--- src/rtl/nn_param_fetch.sv ---
// Parameter-memory read sequencer: bias read, then credit-gated 4-word weight bursts per input index into an output FIFO.
// Optional bias path is enabled by defining PARAM_FETCH_BIAS_EN.
module nn_param_fetch #(
  parameter int NUM_I      = 4,
  parameter int FIFO_DEPTH = 8
) (
  input  logic        clk,
  input  logic        rst,
  input  logic        start,
  input  logic [5:0]  n_sel,
  output logic        weight_en,
  output logic        bias_en,
  output logic [5:0]  n,
  output logic [5:0]  i,
  input  logic [15:0] wt_data,
  input  logic [15:0] bias_data,
  output logic        out_valid,
  input  logic        out_ready,
  output logic [15:0] out_wt,
  output logic [1:0]  out_k,
  output logic [5:0]  out_i,
  output logic        out_last,
  output logic [15:0] out_bias,
  output logic        bias_valid,
  output logic        busy,
  output logic        done
);
  localparam int AW = $clog2(FIFO_DEPTH);

  typedef enum logic [2:0] {IDLE, BIAS_RD, BURST, WAIT_SPACE, DRAIN} state_t;
  typedef struct packed {
    logic [15:0] wt;
    logic [1:0]  k;
    logic [5:0]  i;
    logic        last;
  } word_t;

  state_t          state, state_nxt;
  logic [5:0]      n_q, i_q;
  logic [1:0]      k_q;
  logic            wr_vld;
  logic [1:0]      wr_k;
  logic [5:0]      wr_i;
  word_t           fifo_mem [FIFO_DEPTH];
  word_t           head;
  logic [AW-1:0]   wr_ptr, rd_ptr;
  logic [AW:0]     count;
  logic [AW+1:0]   used;
  logic            fire, has_room, last_burst;

  assign fire       = out_valid & out_ready;
  assign last_burst = (i_q == 6'(NUM_I - 1));
  // Slots owed: words stored, the word landing now, and the word being enabled now.
  assign used       = (AW+2)'(count) + (AW+2)'(wr_vld) + (AW+2)'(weight_en);
  assign has_room   = (used <= (AW+2)'(FIFO_DEPTH - 4));

  always_comb begin
    state_nxt = state;
    case (state)
      IDLE: if (start) begin
`ifdef PARAM_FETCH_BIAS_EN
        state_nxt = BIAS_RD;
`else
        state_nxt = has_room ? BURST : WAIT_SPACE;
`endif
      end
`ifdef PARAM_FETCH_BIAS_EN
      BIAS_RD:    state_nxt = has_room ? BURST : WAIT_SPACE;
`endif
      BURST: if (k_q == 2'd3) begin
        if (last_burst)     state_nxt = DRAIN;
        else if (!has_room) state_nxt = WAIT_SPACE;
      end
      WAIT_SPACE: if (has_room) state_nxt = BURST;
      DRAIN:      if (fire && head.last) state_nxt = IDLE;
      default:    state_nxt = IDLE;
    endcase
  end

  always_ff @(posedge clk) begin
    if (rst) begin
      state  <= IDLE;
      n_q    <= '0;
      i_q    <= '0;
      k_q    <= '0;
      wr_vld <= 1'b0;
      wr_k   <= '0;
      wr_i   <= '0;
    end else begin
      state  <= state_nxt;
      wr_vld <= weight_en;
      wr_k   <= k_q;
      wr_i   <= i_q;
      if (state == IDLE && start) begin
        n_q <= n_sel;
        i_q <= '0;
      end
      // k_q tracks the memory's internal burst counter, which clears when weight_en drops
      if (weight_en) begin
        k_q <= k_q + 2'd1;
        if (k_q == 2'd3) i_q <= i_q + 6'd1;
      end else begin
        k_q <= '0;
      end
    end
  end

  always_ff @(posedge clk) begin
    if (wr_vld)
      fifo_mem[wr_ptr] <= '{wt: wt_data, k: wr_k, i: wr_i,
                            last: (wr_i == 6'(NUM_I - 1)) && (wr_k == 2'd3)};
  end

  always_ff @(posedge clk) begin
    if (rst) begin
      wr_ptr <= '0;
      rd_ptr <= '0;
      count  <= '0;
    end else begin
      if (wr_vld) wr_ptr <= wr_ptr + AW'(1);
      if (fire)   rd_ptr <= rd_ptr + AW'(1);
      case ({wr_vld, fire})
        2'b10:   count <= count + (AW+1)'(1);
        2'b01:   count <= count - (AW+1)'(1);
        default: ;
      endcase
    end
  end

  assign head      = fifo_mem[rd_ptr];
  assign out_valid = (count != '0);
  assign out_wt    = out_valid ? head.wt   : '0;
  assign out_k     = out_valid ? head.k    : '0;
  assign out_i     = out_valid ? head.i    : '0;
  assign out_last  = out_valid & head.last;
  assign done      = (state == DRAIN) & fire & head.last;
  assign busy      = (state != IDLE);
  assign weight_en = (state == BURST);
  assign n         = n_q;
  assign i         = i_q;

`ifdef PARAM_FETCH_BIAS_EN
  logic        bias_ld, bias_vld_q;
  logic [15:0] bias_q;

  always_ff @(posedge clk) begin
    if (rst) begin
      bias_ld    <= 1'b0;
      bias_vld_q <= 1'b0;
      bias_q     <= '0;
    end else begin
      bias_ld <= (state == BIAS_RD);
      if (state == IDLE && start) bias_vld_q <= 1'b0;
      else if (state == BIAS_RD)  bias_vld_q <= 1'b1;
      if (bias_ld) bias_q <= bias_data;
    end
  end

  // bias_data is live only in the load cycle; bypass it so out_bias is usable right away
  assign bias_en    = (state == BIAS_RD);
  assign out_bias   = bias_ld ? bias_data : bias_q;
  assign bias_valid = bias_vld_q;
`else
  logic unused_bias;
  assign unused_bias = ^bias_data;
  assign bias_en     = 1'b0;
  assign out_bias    = '0;
  assign bias_valid  = 1'b0;
`endif

endmodule
--- config.mk ---
export PLATFORM = ihp-sg13g2
export DESIGN_NAME = nn_param_fetch
export DESIGN_NICKNAME = d
export VERILOG_FILES = /design/src/rtl/nn_param_fetch.sv
export SDC_FILE = /design/constraint.sdc
export NUM_CORES = 1
export LEC_CHECK = 0
export ABC_AREA = 1
export BUFFER_PORTS_ARGS = -buffer_cell sg13g2_buf_2
export CELL_PAD_IN_SITES_DETAIL_PLACEMENT = 0
export CELL_PAD_IN_SITES_GLOBAL_PLACEMENT = 2
export CORE_ASPECT_RATIO = 0.7
export CORE_MARGIN = 25
export CORE_UTILIZATION = 43
export DETAILED_ROUTE_END_ITERATION = 8
export MAX_ROUTING_LAYER = Metal4
export PLACE_DENSITY_LB_ADDON = 0.05
export SYNTH_ARGS = -nofsm -noshare
export SYNTH_HDL_FRONTEND = slang
export SYNTH_SLANG_ARGS = --single-unit
--- constraint.sdc ---
create_clock -name clk -period 1.67 [get_ports clk]
set_input_delay 0.2505 -clock clk [delete_from_list [all_inputs] [get_ports clk]]
set_output_delay 0.2505 -clock clk [all_outputs]
set_load 0.005 [all_outputs]
==> impl_results.md, run 1 <==
* Status: finished, final reports clean
* Cell Rows at 47
* Power per standard cell area at 655 mW/mm^2
* Switching pwr at 3660 uW
* FF+latch count, synth at 239
* Max-fanout violation count at 0
* Clock transition at path regs at 20 ps
* Required @ worst endpoint at 1420 ps
* Layout cell share with drive strength beyond 1 at 0.118
* Clock power share at 0.293
* Share of the synthesized area in the top cell type at 0.574
* Total CTS buffers at 39
* Fin crit share at 0.933
* DP Cell Count at 1,634
* CP startpoint kind: flop
* Die X at 310 um
* TritonCTS clock tree: done
* Cell mode on critical path: buf_2
* Dominant synthesized flop cell: dfrbpq_1
* Drt total wl at 38,000 um
* Comb pwr share at 0.178
* P&R area growth vs syn at 23.6%
* Non-Filler Instances at 1,683
* Top post-synthesis cells by area: dfrbpq_1, o21ai_1, nand2_1, a21oi_1, buf_1
* Detailed-route via count at 8,900
* H-tree depth at 3
* Setup_tns at 0 ps
* Metal2 WL at 19,600 um
* Ant. Diodes at 0
* Layout Nets at 1,724
* Initial antenna violation count at 0
* First-pass GRT wire length at 60,000 um
* Sequential Power Share at 0.529
* Metal4 Wirelength at 240 um
* Drt wl/cell at 22.6 um
* RSZ-0062 raised after global routing: yes
* Worst-path cell chain: buf_2 -> buf_4 -> mux2_1 -> a22oi_1 -> a21oi_2 -> buf_2
* Vias in the first global route at 9,583
* CP max stage delay at 230 ps
* Count of final setup violators at 0
* Clock Latency Late Sink at 290 ps
* Top cell type by total area after synthesis: dfrbpq_1
* CP bufs+invs at 3
* Drt drc at 0
* Slew at the pin closest to its max-slew limit at 379 ps
* Switching Fraction at 0.222
* Vias per inst at 5.29
* Cells after Synth at 1,284
* Die Area at 0.0721 mm^2
* Critical path arrival at 1310 ps
* Die H at 232 um
* Critical path's slowest cell: dfrbpq_2
* Final Hold Vio Count at 0
* Max-slew violation count at 0
* Initial core utilization at 0.442
* Hold Crit Class: in -> reg
* Crit end category: output port
* Peak supply drop at 9.87 mV
* Leakage power total at 1.43 uW
* Metal3 WL at 18,200 um
* Crit Path Class: reg -> out
* Internal at 12,900 uW
* Iter 0 DRT Violations at 301
* Min Tclk post-route at 1560 ps
* Estimated wirelength of the detail-placed design at 28,600 um
* Clock tree buffer depth at 3
* Largest net degree at the start of global routing at 9
* Post-Syn Area at 0.0204 mm^2
* Synth cell types at 28
* GR Util All Layers at 0.0953
* CTS Root Cell: buf_8
* Gr ovfl total at 0
* # Taps at 0
* Port-buffer cells at 66
* RePlAce Congestion at 0.604
* Max_slew headroom at 0.849
* Antenna Nets Post-Route at 0
* First drt pass iteration count at 4
* Clock sink count at 239
* Skew final at 6.04 ps
* Max cap viols at 0
* Synth warnings at 1
* Crit path max fanout at 8
* I/O pin total at 101
* Syn avg cell area at 15.9 um^2
* CP delay by family, top: buffers and inverters
* CORE AREA at 0.0461 mm^2
* Seq/Total Area, Yosys at 0.574
* Highest clock rate at 0.642 GHz
[stage by stage]
stage                     hold WS (ps)  setup WS [ps]   util  power [uW]  cell area, um^2
final                              119            112  0.547       16500            25200
after global routing              79.0          -33.4  0.547       17300            25200
after CTS                         88.5          -4.28  0.541       16500            24900
after detailed placement           279            193  0.503       11600            23200
after global placement             276            189  0.503       11600            23200
after floorplan                    257            493      -       10500            22300
[flip-flops by register name (all words and copies together) (netlist names), named ones only]
signal	count
wr_i	6
wr_k	2
k_q	2
fifo_mem	200
rd_ptr	3
wr_ptr	3
state	3
n	6
i	6
count	4
wr_vld	1
[worst reg2reg max path, stage delays in order (launching register included)]
cell and delay [ps]:
dfrbpq_1 200, inv_1 120, nor2_1 180, nand2b_1 240
buf_4 170, buf_1 150, o21ai_1 120
[worst paths after layout]
kind | start | cells after the start | slack (ps) | endpoint
min | n_sel[3] | 3 | 120 | n[3]
max reg2reg | wr_vld | 6 | 340 | fifo_mem[3][20]
max | flop | 6 | 110 | out_wt[0]
min reg2reg | rd_ptr[2] | 1 | 280 | rd_ptr[2]
[synthesized netlist by cell type (2+ instances only)]
library cell / count
nor2_2: 4
inv_1: 105
nand3_1: 11
buf_2: 4
buf_1: 105
mux2_1: 24
nor3_1: 11
o21ai_1: 291
dfrbpq_1: 239
nor2b_1: 12
nor2_1: 79
nand2_1: 212
inv_4: 3
a22oi_1: 25
nand2b_1: 30
a21oi_1: 116
nand2_2: 2
[area by class of cell]
cell class	count	area, um^2
Fill cell	2661	20900
Sequential cell	239	11700
Multi-Input combinational cell	822	7280
Timing Repair Buffer	213	2070
Tie cell	257	1870
Clock buffer	41	1660
Inverter	110	633
Clock inverter	1	5.44
[routing by layer]
layer / GRT usage / part of all wire
Metal3: 0.124 / 0.48
Metal2: 0.154 / 0.52
Metal5: - / 0
Metal4: 0.000235 / 0.0063
[what timing repair did]
| item | 4_1_cts | 5_1_grt |
|---|---|---|
| hold buffers | 0 | 0 |
| gates cloned | 0 | 0 |
| pin swaps | 1 | 9 |
| resized for setup | 12 | 51 |
| setup endpoints to repair | 24 | 25 |
| setup buffers | 3 | 5 |
[logic make-up (layout without fill, tap and decap cells)]
logic type,after synthesis,after routing,share of synthesized area
AOI/OAI and AO/OA,433,433,0.195
xor gates and xnor gates,1,1,0.000711
buffers and inverters,221,365,0.0718
DFF,239,239,0.574
muxes,24,24,0.0213
other,2,257,0.000711
and+or+nand+nor,364,364,0.137
[cells in the final DEF (no fill, tap or decap), types with 25 or more instances in the layout]
| cell type | synthesis | final |
|---|---|---|
| nand2_1 | 212 | 212 |
| buf_1 | 105 | 84 |
| a21oi_1 | 116 | 105 |
| inv_1 | 105 | 104 |
| tiehi | 1 | 239 |
| o21ai_1 | 291 | 291 |
| buf_2 | 4 | 100 |
| nor2_1 | 79 | 79 |
| nand2b_1 | 30 | 30 |
| dfrbpq_1 | 239 | 237 |
| a22oi_1 | 25 | 25 |
| buf_16 | 0 | 33 |
[power groups by stage]
| stage | registers [uW] | clock network, uW | logic [uW] |
|---|---|---|---|
| after floorplan | 8700 | 0 | 1800 |
| after global placement | 8780 | 0 | 2830 |
| after detailed placement | 8790 | 0 | 2850 |
| after CTS | 8730 | 4930 | 2890 |
| after global routing | 8790 | 5140 | 3360 |
| final | 8730 | 4850 | 2940 |
Power figures use the tool's default switching activity.
==> run 2: changes to the inputs <==
--- a/config.mk
+++ b/config.mk
@@ -15,6 +15,7 @@
 export DETAILED_ROUTE_END_ITERATION = 8
 export MAX_ROUTING_LAYER = Metal4
 export PLACE_DENSITY_LB_ADDON = 0.05
+export SETUP_SLACK_MARGIN = 0.2
 export SYNTH_ARGS = -nofsm -noshare
 export SYNTH_HDL_FRONTEND = slang
 export SYNTH_SLANG_ARGS = --single-unit
==> impl_results.md, run 2 (synthesized netlist as in run 1, its figures left out) <==
* Status: finished, final reports clean
* Clock transition at path regs at 20 ps (about the same)
* Initial antenna violation count at 0 (unchanged)
* Vias in the first global route at 9,624 (+0.43%)
* Largest register by flop count: fifo_mem
* I/O pin total at 101 (unchanged)
* Metal3 WL at 18,200 um (about the same)
* Switching Fraction at 0.222 (about the same)
* Count of final setup violators at 0 (unchanged)
* RSZ-0062 raised after global routing: yes
* WHS Endpoint: n[3]
* Vias per inst at 5.27 (-0.29%)
* CP delay by family, top: compound AO/OA/AOI/OAI gates
* Crit end category: output port
* Die Area at 0.0721 mm^2 (unchanged)
* Layout Nets at 1,739 (+0.87%)
* Total CTS buffers at 39 (unchanged)
* Critical path's slowest cell: dfrbpq_2
* Highest clock rate at 0.645 GHz (+0.56%)
* Antenna Nets Post-Route at 0 (unchanged)
* Drt total wl at 38,600 um (+1.5%)
* Worst-path cell chain: inv_8 -> buf_16 -> buf_2 -> a21oi_1 -> o21ai_1 -> o21ai_1 -> o21ai_1 -> a21oi_1 -> buf_2
* First-pass GRT wire length at 60,300 um (+0.49%)
* Ant. Diodes at 0 (unchanged)
* Metal2 WL at 20,300 um (+3.3%)
* Worst Reg-to-Reg Cells at 6 (unchanged)
* Detailed-route via count at 8,953 (+0.60%)
* Clock tree buffer depth at 3 (unchanged)
* Internal at 13,000 uW (+1.1%)
* Cell Rows at 47 (unchanged)
* Most frequent cells in the layout: o21ai_1, tiehi, dfrbpq_1, nand2_1, inv_1
* Cell mode on critical path: o21ai_1
* Clock Latency Late Sink at 300 ps (about the same)
* Max cap viols at 0 (unchanged)
* Clock power share at 0.290 (-0.003)
* R2R Setup Slk at 340 ps (about the same)
* RePlAce Congestion at 0.604 (unchanged)
* Setup_tns at 0 ps (unchanged)
* Drt wl/cell at 22.7 um (+0.58%)
* CORE AREA at 0.0461 mm^2 (unchanged)
* Fin crit share at 0.928 (-0.00523)
* Drt drc at 0 (unchanged)
* P&R area growth vs syn at 28.1%
* Clock sink count at 239 (unchanged)
* Metal4 Wirelength at 131 um (-45%)
* CP startpoint kind: flop
* Required @ worst endpoint at 1420 ps (about the same)
* Hold Crit Class: in -> reg
* Peak supply drop at 11.0 mV (+11%)
* Die X at 310 um (unchanged)
* Crit path max fanout at 7 (-1)
* Commonest non-fill, non-tap cell in the layout: o21ai_1
* RR Startpoint: wr_vld
* Max_slew headroom at 0.850 (+0.00117)
* Worst reg2reg endpoint: fifo_mem[2][7]
* Switching pwr at 3700 uW (+1.2%)
* Slew at the pin closest to its max-slew limit at 376 ps (-2.94 ps)
* Iter 0 DRT Violations at 273 (-9.3%)
* Comb pwr share at 0.187 (+0.009)
* First drt pass iteration count at 4 (unchanged)
* Port-buffer cells at 66 (unchanged)
* Leakage power total at 1.40 uW (-2.2%)
* H-tree depth at 3 (unchanged)
* Max-fanout violation count at 0 (unchanged)
* CP max stage delay at 260 ps (+30 ps)
* Hold WS at 118 ps (-1.13 ps)
* Max reg flops at 200 (unchanged)
* Sequential Power Share at 0.523 (-0.006)
* Layout cell share with drive strength beyond 1 at 0.133 (+0.0149)
* Largest net degree at the start of global routing at 9 (unchanged)
* Final Hold Vio Count at 0 (unchanged)
* Crit Path Class: reg -> out
* Initial core utilization at 0.442 (unchanged)
* Power per standard cell area at 639 mW/mm^2 (-2.4%)
* Max-slew violation count at 0 (unchanged)
* CTS Root Cell: buf_8
* Hold_sp: n_sel[3]
* Critical path arrival at 1300 ps (about the same)
* TritonCTS clock tree: done
* Gr ovfl total at 0 (unchanged)
* CP bufs+invs at 4 (+1)
* # Taps at 0 (unchanged)
* Min Tclk post-route at 1550 ps (-8.73 ps)
* Hold depth at 3 (unchanged)
* GR Util All Layers at 0.0958 (+0.000432)
* Die H at 232 um (unchanged)
* Skew final at 6.48 ps (+0.439 ps)
* Estimated wirelength of the detail-placed design at 28,600 um (unchanged)
* Fillers at 2,601 (-2.3%)
run 2: changes by cell type in the layout (fill, tap and decap cells not counted), moves of 5 or more:
| cell | change |
|---|---|
| buf_16 | +16 |
| a21oi_2 | +9 |
| buf_4 | +5 |
| a21oi_1 | -9 |
| buf_2 | -13 |
| buf_8 | +6 |
run 2: layout make-up:
type                    count  area [um^2]  area share
repair buffers            228         2900       0.111
clock inverters             1         5.44    0.000208
flip-flops and latches    239        11700       0.448
inverters                 110          640      0.0245
multi-input cells         822         7350       0.281
clock buffers              41         1660      0.0637
tie cells                 257         1870      0.0714
run 2: how the worst max path moves through the flow:
| stage | startpoint | endpoint | cells after the start | slack [ps] |
|---|---|---|---|---|
| final | flop | out_wt[10] | 9 | 120 |
| after global routing | flop | done | 11 | -30 |
| after CTS | flop | out_wt[12] | 10 | 70 |
| after detailed placement | flop | out_wt[0] | 6 | 190 |
| after global placement | flop | out_wt[8] | 6 | 190 |
| after floorplan | flop | out_wt[10] | 6 | 490 |
run 2: timing repair:
action / 4_1_cts / 5_1_grt
setup buffers: 9 / 13
pin swaps: 9 / 30
setup endpoints to repair: 26 / 37
hold buffers: 0 / 0
resized for setup: 81 / 63
gates cloned: 0 / 0
run 2: power by group through the flow:
stage / sequential, uW / combinational (uW) / clock, uW
floorplan: 8700 / 1800 / 0
global route: 8790 / 3550 / 5140
finish: 8730 / 3120 / 4840
CTS: 8740 / 3030 / 4930
detailed placement: 8790 / 2850 / 0
global placement: 8780 / 2830 / 0
run 2: metrics by stage:
step / setup WS, ps / instance area (um^2) / power, uW / instances / utilization
after global placement: 189 / 23200 / 11600 / 1634 / 0.503
final: 121 / 26100 / 16700 / 1698 / 0.566
after detailed placement: 193 / 23200 / 11600 / 1634 / 0.503
after global routing: -30.8 / 26100 / 17500 / 1698 / 0.566
after floorplan: 493 / 22300 / 10500 / 1539 / -
after CTS: 66.7 / 25500 / 16700 / 1685 / 0.552
run 2: routing by layer:
metal   up-vias  track usage  part of all wire
Metal1     4989            -                 -
Metal2     3938        0.155              0.53
Metal3       26        0.125              0.47
Metal4        0     0.000235            0.0034
Metal5        -            -                 0
run 2: worst min-delay path, delay by kind of cell:
| kind | cells | cell delay (ps) |
|---|---|---|
| buf+inv | 2 | 90 |
| compound gates | 1 | 40 |
==> run 3: changes to the inputs <==
--- a/config.mk
+++ b/config.mk
@@ -15,6 +15,7 @@
 export DETAILED_ROUTE_END_ITERATION = 8
 export MAX_ROUTING_LAYER = Metal4
 export PLACE_DENSITY_LB_ADDON = 0.05
+export RECOVER_POWER = 50
 export SETUP_SLACK_MARGIN = 0.2
 export SYNTH_ARGS = -nofsm -noshare
 export SYNTH_HDL_FRONTEND = slang
==> impl_results.md, run 3 (synthesized netlist as in run 1, its figures left out) <==
* Max_slew headroom at 0.854 (+0.00389)
* Iter 0 DRT Violations at 285 (+4.4%)
* Commonest non-fill, non-tap cell in the layout: o21ai_1
* Leakage power total at 1.41 uW (+0.12%)
* Max-fanout violation count at 0 (unchanged)
* Count of final setup violators at 0 (unchanged)
* Initial core utilization at 0.442 (unchanged)
* Multi-input gate area at 0.00733 mm^2 (-0.22%)
* Comb pwr share at 0.186 (about the same)
* Ant. Diodes at 0 (unchanged)
* Detailed-route via count at 8,952 (-0.011%)
* Antenna Nets Post-Route at 0 (unchanged)
* Drt drc at 0 (unchanged)
* Estimated wirelength of the detail-placed design at 28,600 um (unchanged)
* Die H at 232 um (unchanged)
* Clock sink count at 239 (unchanged)
* Clock transition at path regs at 20 ps (about the same)
* Clock tree buffer depth at 3 (unchanged)
* Seq. cell area at 0.0117 mm^2 (unchanged)
* Min Tclk post-route at 1550 ps (+2.40 ps)
* Clock Latency Late Sink at 300 ps (about the same)
* Initial antenna violation count at 0 (unchanged)
* Critical path arrival at 1300 ps (about the same)
* I/O pin total at 101 (unchanged)
* Vias in the first global route at 9,624 (unchanged)
* Clock power share at 0.290 (about the same)
* Max cap viols at 0 (unchanged)
* Port-buffer cells at 66 (unchanged)
* Total CTS buffers at 39 (unchanged)
* Gr ovfl total at 0 (unchanged)
* Hold depth at 3 (unchanged)
* Status: finished, final reports clean
* Power per standard cell area at 640 mW/mm^2 (+0.20%)
* TritonCTS clock tree: done
* Post-Layout Inst Area at 0.0260 mm^2 (-0.38%)
* Layout cell share with drive strength beyond 1 at 0.115 (-0.0177)
* Finished Core Util at 0.564 (-0.00212)
* Hold_sp: n_sel[3]
* Final Hold Vio Count at 0 (unchanged)
* Setup WS pre-CTS at 193 ps (unchanged)
* Largest register by flop count: fifo_mem
* CTS Root Cell: buf_8
* CP startpoint kind: flop
* Slew at the pin closest to its max-slew limit at 366 ps (-9.74 ps)
* Switching Fraction at 0.221 (-0.000396)
* Hold Crit Class: in -> reg
* Peak supply drop at 13.0 mV (+19%)
* Metal2 WL at 20,200 um (-0.39%)
* Skew final at 6.45 ps (-0.0243 ps)
* Worst reg2reg endpoint: fifo_mem[3][20]
* Cell Rows at 47 (unchanged)
* Die Area at 0.0721 mm^2 (unchanged)
* Largest net degree at the start of global routing at 9 (unchanged)
* First drt pass iteration count at 4 (unchanged)
* Max reg flops at 200 (unchanged)
* Worst Reg-to-Reg Cells at 6 (unchanged)
* First-pass GRT wire length at 60,300 um (unchanged)
* Drt total wl at 38,600 um (about the same)
* WHS Endpoint: n[3]
* RePlAce Congestion at 0.604 (unchanged)
* # Taps at 0 (unchanged)
* Crit path max fanout at 8 (+1)
* CORE AREA at 0.0461 mm^2 (unchanged)
* Uppermost layer routed: Metal4
* Drt wl/cell at 22.7 um (about the same)
* Internal at 13,000 uW (-0.13%)
* Metal3 WL at 18,200 um (about the same)
* RR Startpoint: wr_vld
* Switching pwr at 3690 uW (-0.36%)
* Fin crit share at 0.929 (+0.00144)
* Post-layout worst setup margin at 118 ps (-2.41 ps)
* GR Util All Layers at 0.0958 (unchanged)
* R2R Setup Slk at 220 ps (-120 ps)
* Most frequent cells in the layout: o21ai_1, tiehi, dfrbpq_1, nand2_1, buf_1
* Crit end category: output port
* Highest clock rate at 0.644 GHz (-0.16%)
* P&R area growth vs syn at 27.6%
* Metal4 Wirelength at 205 um (+56%)
* DP Area at 0.0232 mm^2 (unchanged)
* Crit Path Class: reg -> out
* Die X at 310 um (unchanged)
* RSZ-0062 raised after global routing: yes
* Fillers at 2,618 (+0.65%)
* Layout Nets at 1,739 (unchanged)
* Sequential Power Share at 0.524 (about the same)
* Vias per inst at 5.27 (about the same)
* Overall Power at 16,700 uW (-0.18%)
* H-tree depth at 3 (unchanged)
* Max-slew violation count at 0 (unchanged)
* Required @ worst endpoint at 1420 ps (about the same)
-- run 3: worst max path at each step --
stage	start	endpoint	slack (ps)	cells after the start
floorplan	flop	out_wt[10]	490	6
global placement	flop	out_wt[8]	190	6
detailed placement	flop	out_wt[0]	190	6
CTS	flop	out_wt[12]	70	10
global route	flop	done	-30	11
finish	flop	out_wt[0]	120	7
-- run 3: cell type report --
cell class	instances	share of cell area
Clock buffer	41	0.0639
Timing Repair Buffer	228	0.109
Inverter	110	0.0241
Sequential cell	239	0.450
Clock inverter	1	0.000209
Multi-Input combinational cell	822	0.282
Tie cell	257	0.0716
-- run 3: power by group through the flow --
stage / clock (uW) / combinational, uW / sequential (uW)
floorplan: 0 / 1800 / 8700
global placement: 0 / 2830 / 8780
global route: 5140 / 3530 / 8790
finish: 4840 / 3100 / 8730
CTS: 4930 / 3030 / 8740
detailed placement: 0 / 2850 / 8790
-- run 3: per-layer routing --
layer	track usage	up-vias
Metal1	-	4991
Metal2	0.155	3925
Metal3	0.125	36
Metal4	0.000235	0
Metal5	-	-
-- run 3: worst max-delay path, cell delays in order (launching register included) --
cell	delay, ps
dfrbpq_2	260
buf_8	120
buf_16	80
buf_16	70
mux2_1	160
a22oi_1	130
a21oi_2	100
buf_2	90
-- run 3: per-stage QoR --
step | hold slack, ps | cells | TNS, ps
2_1_floorplan | 257 | 1539 | 0
3_3_place_gp | 276 | 1634 | 0
3_5_place_dp | 279 | 1634 | 0
4_1_cts | 88.5 | 1685 | 0
5_1_grt | 78.2 | 1698 | -147
6_report | 117 | 1698 | 0
-- run 3: what timing repair did --
action                                  4_1_cts  5_1_grt
endpoints found under the setup margin       26       37
setup buffers                                 9       13
resized for setup                            81       63
pin swaps                                     9       30
hold buffers                                  0        0
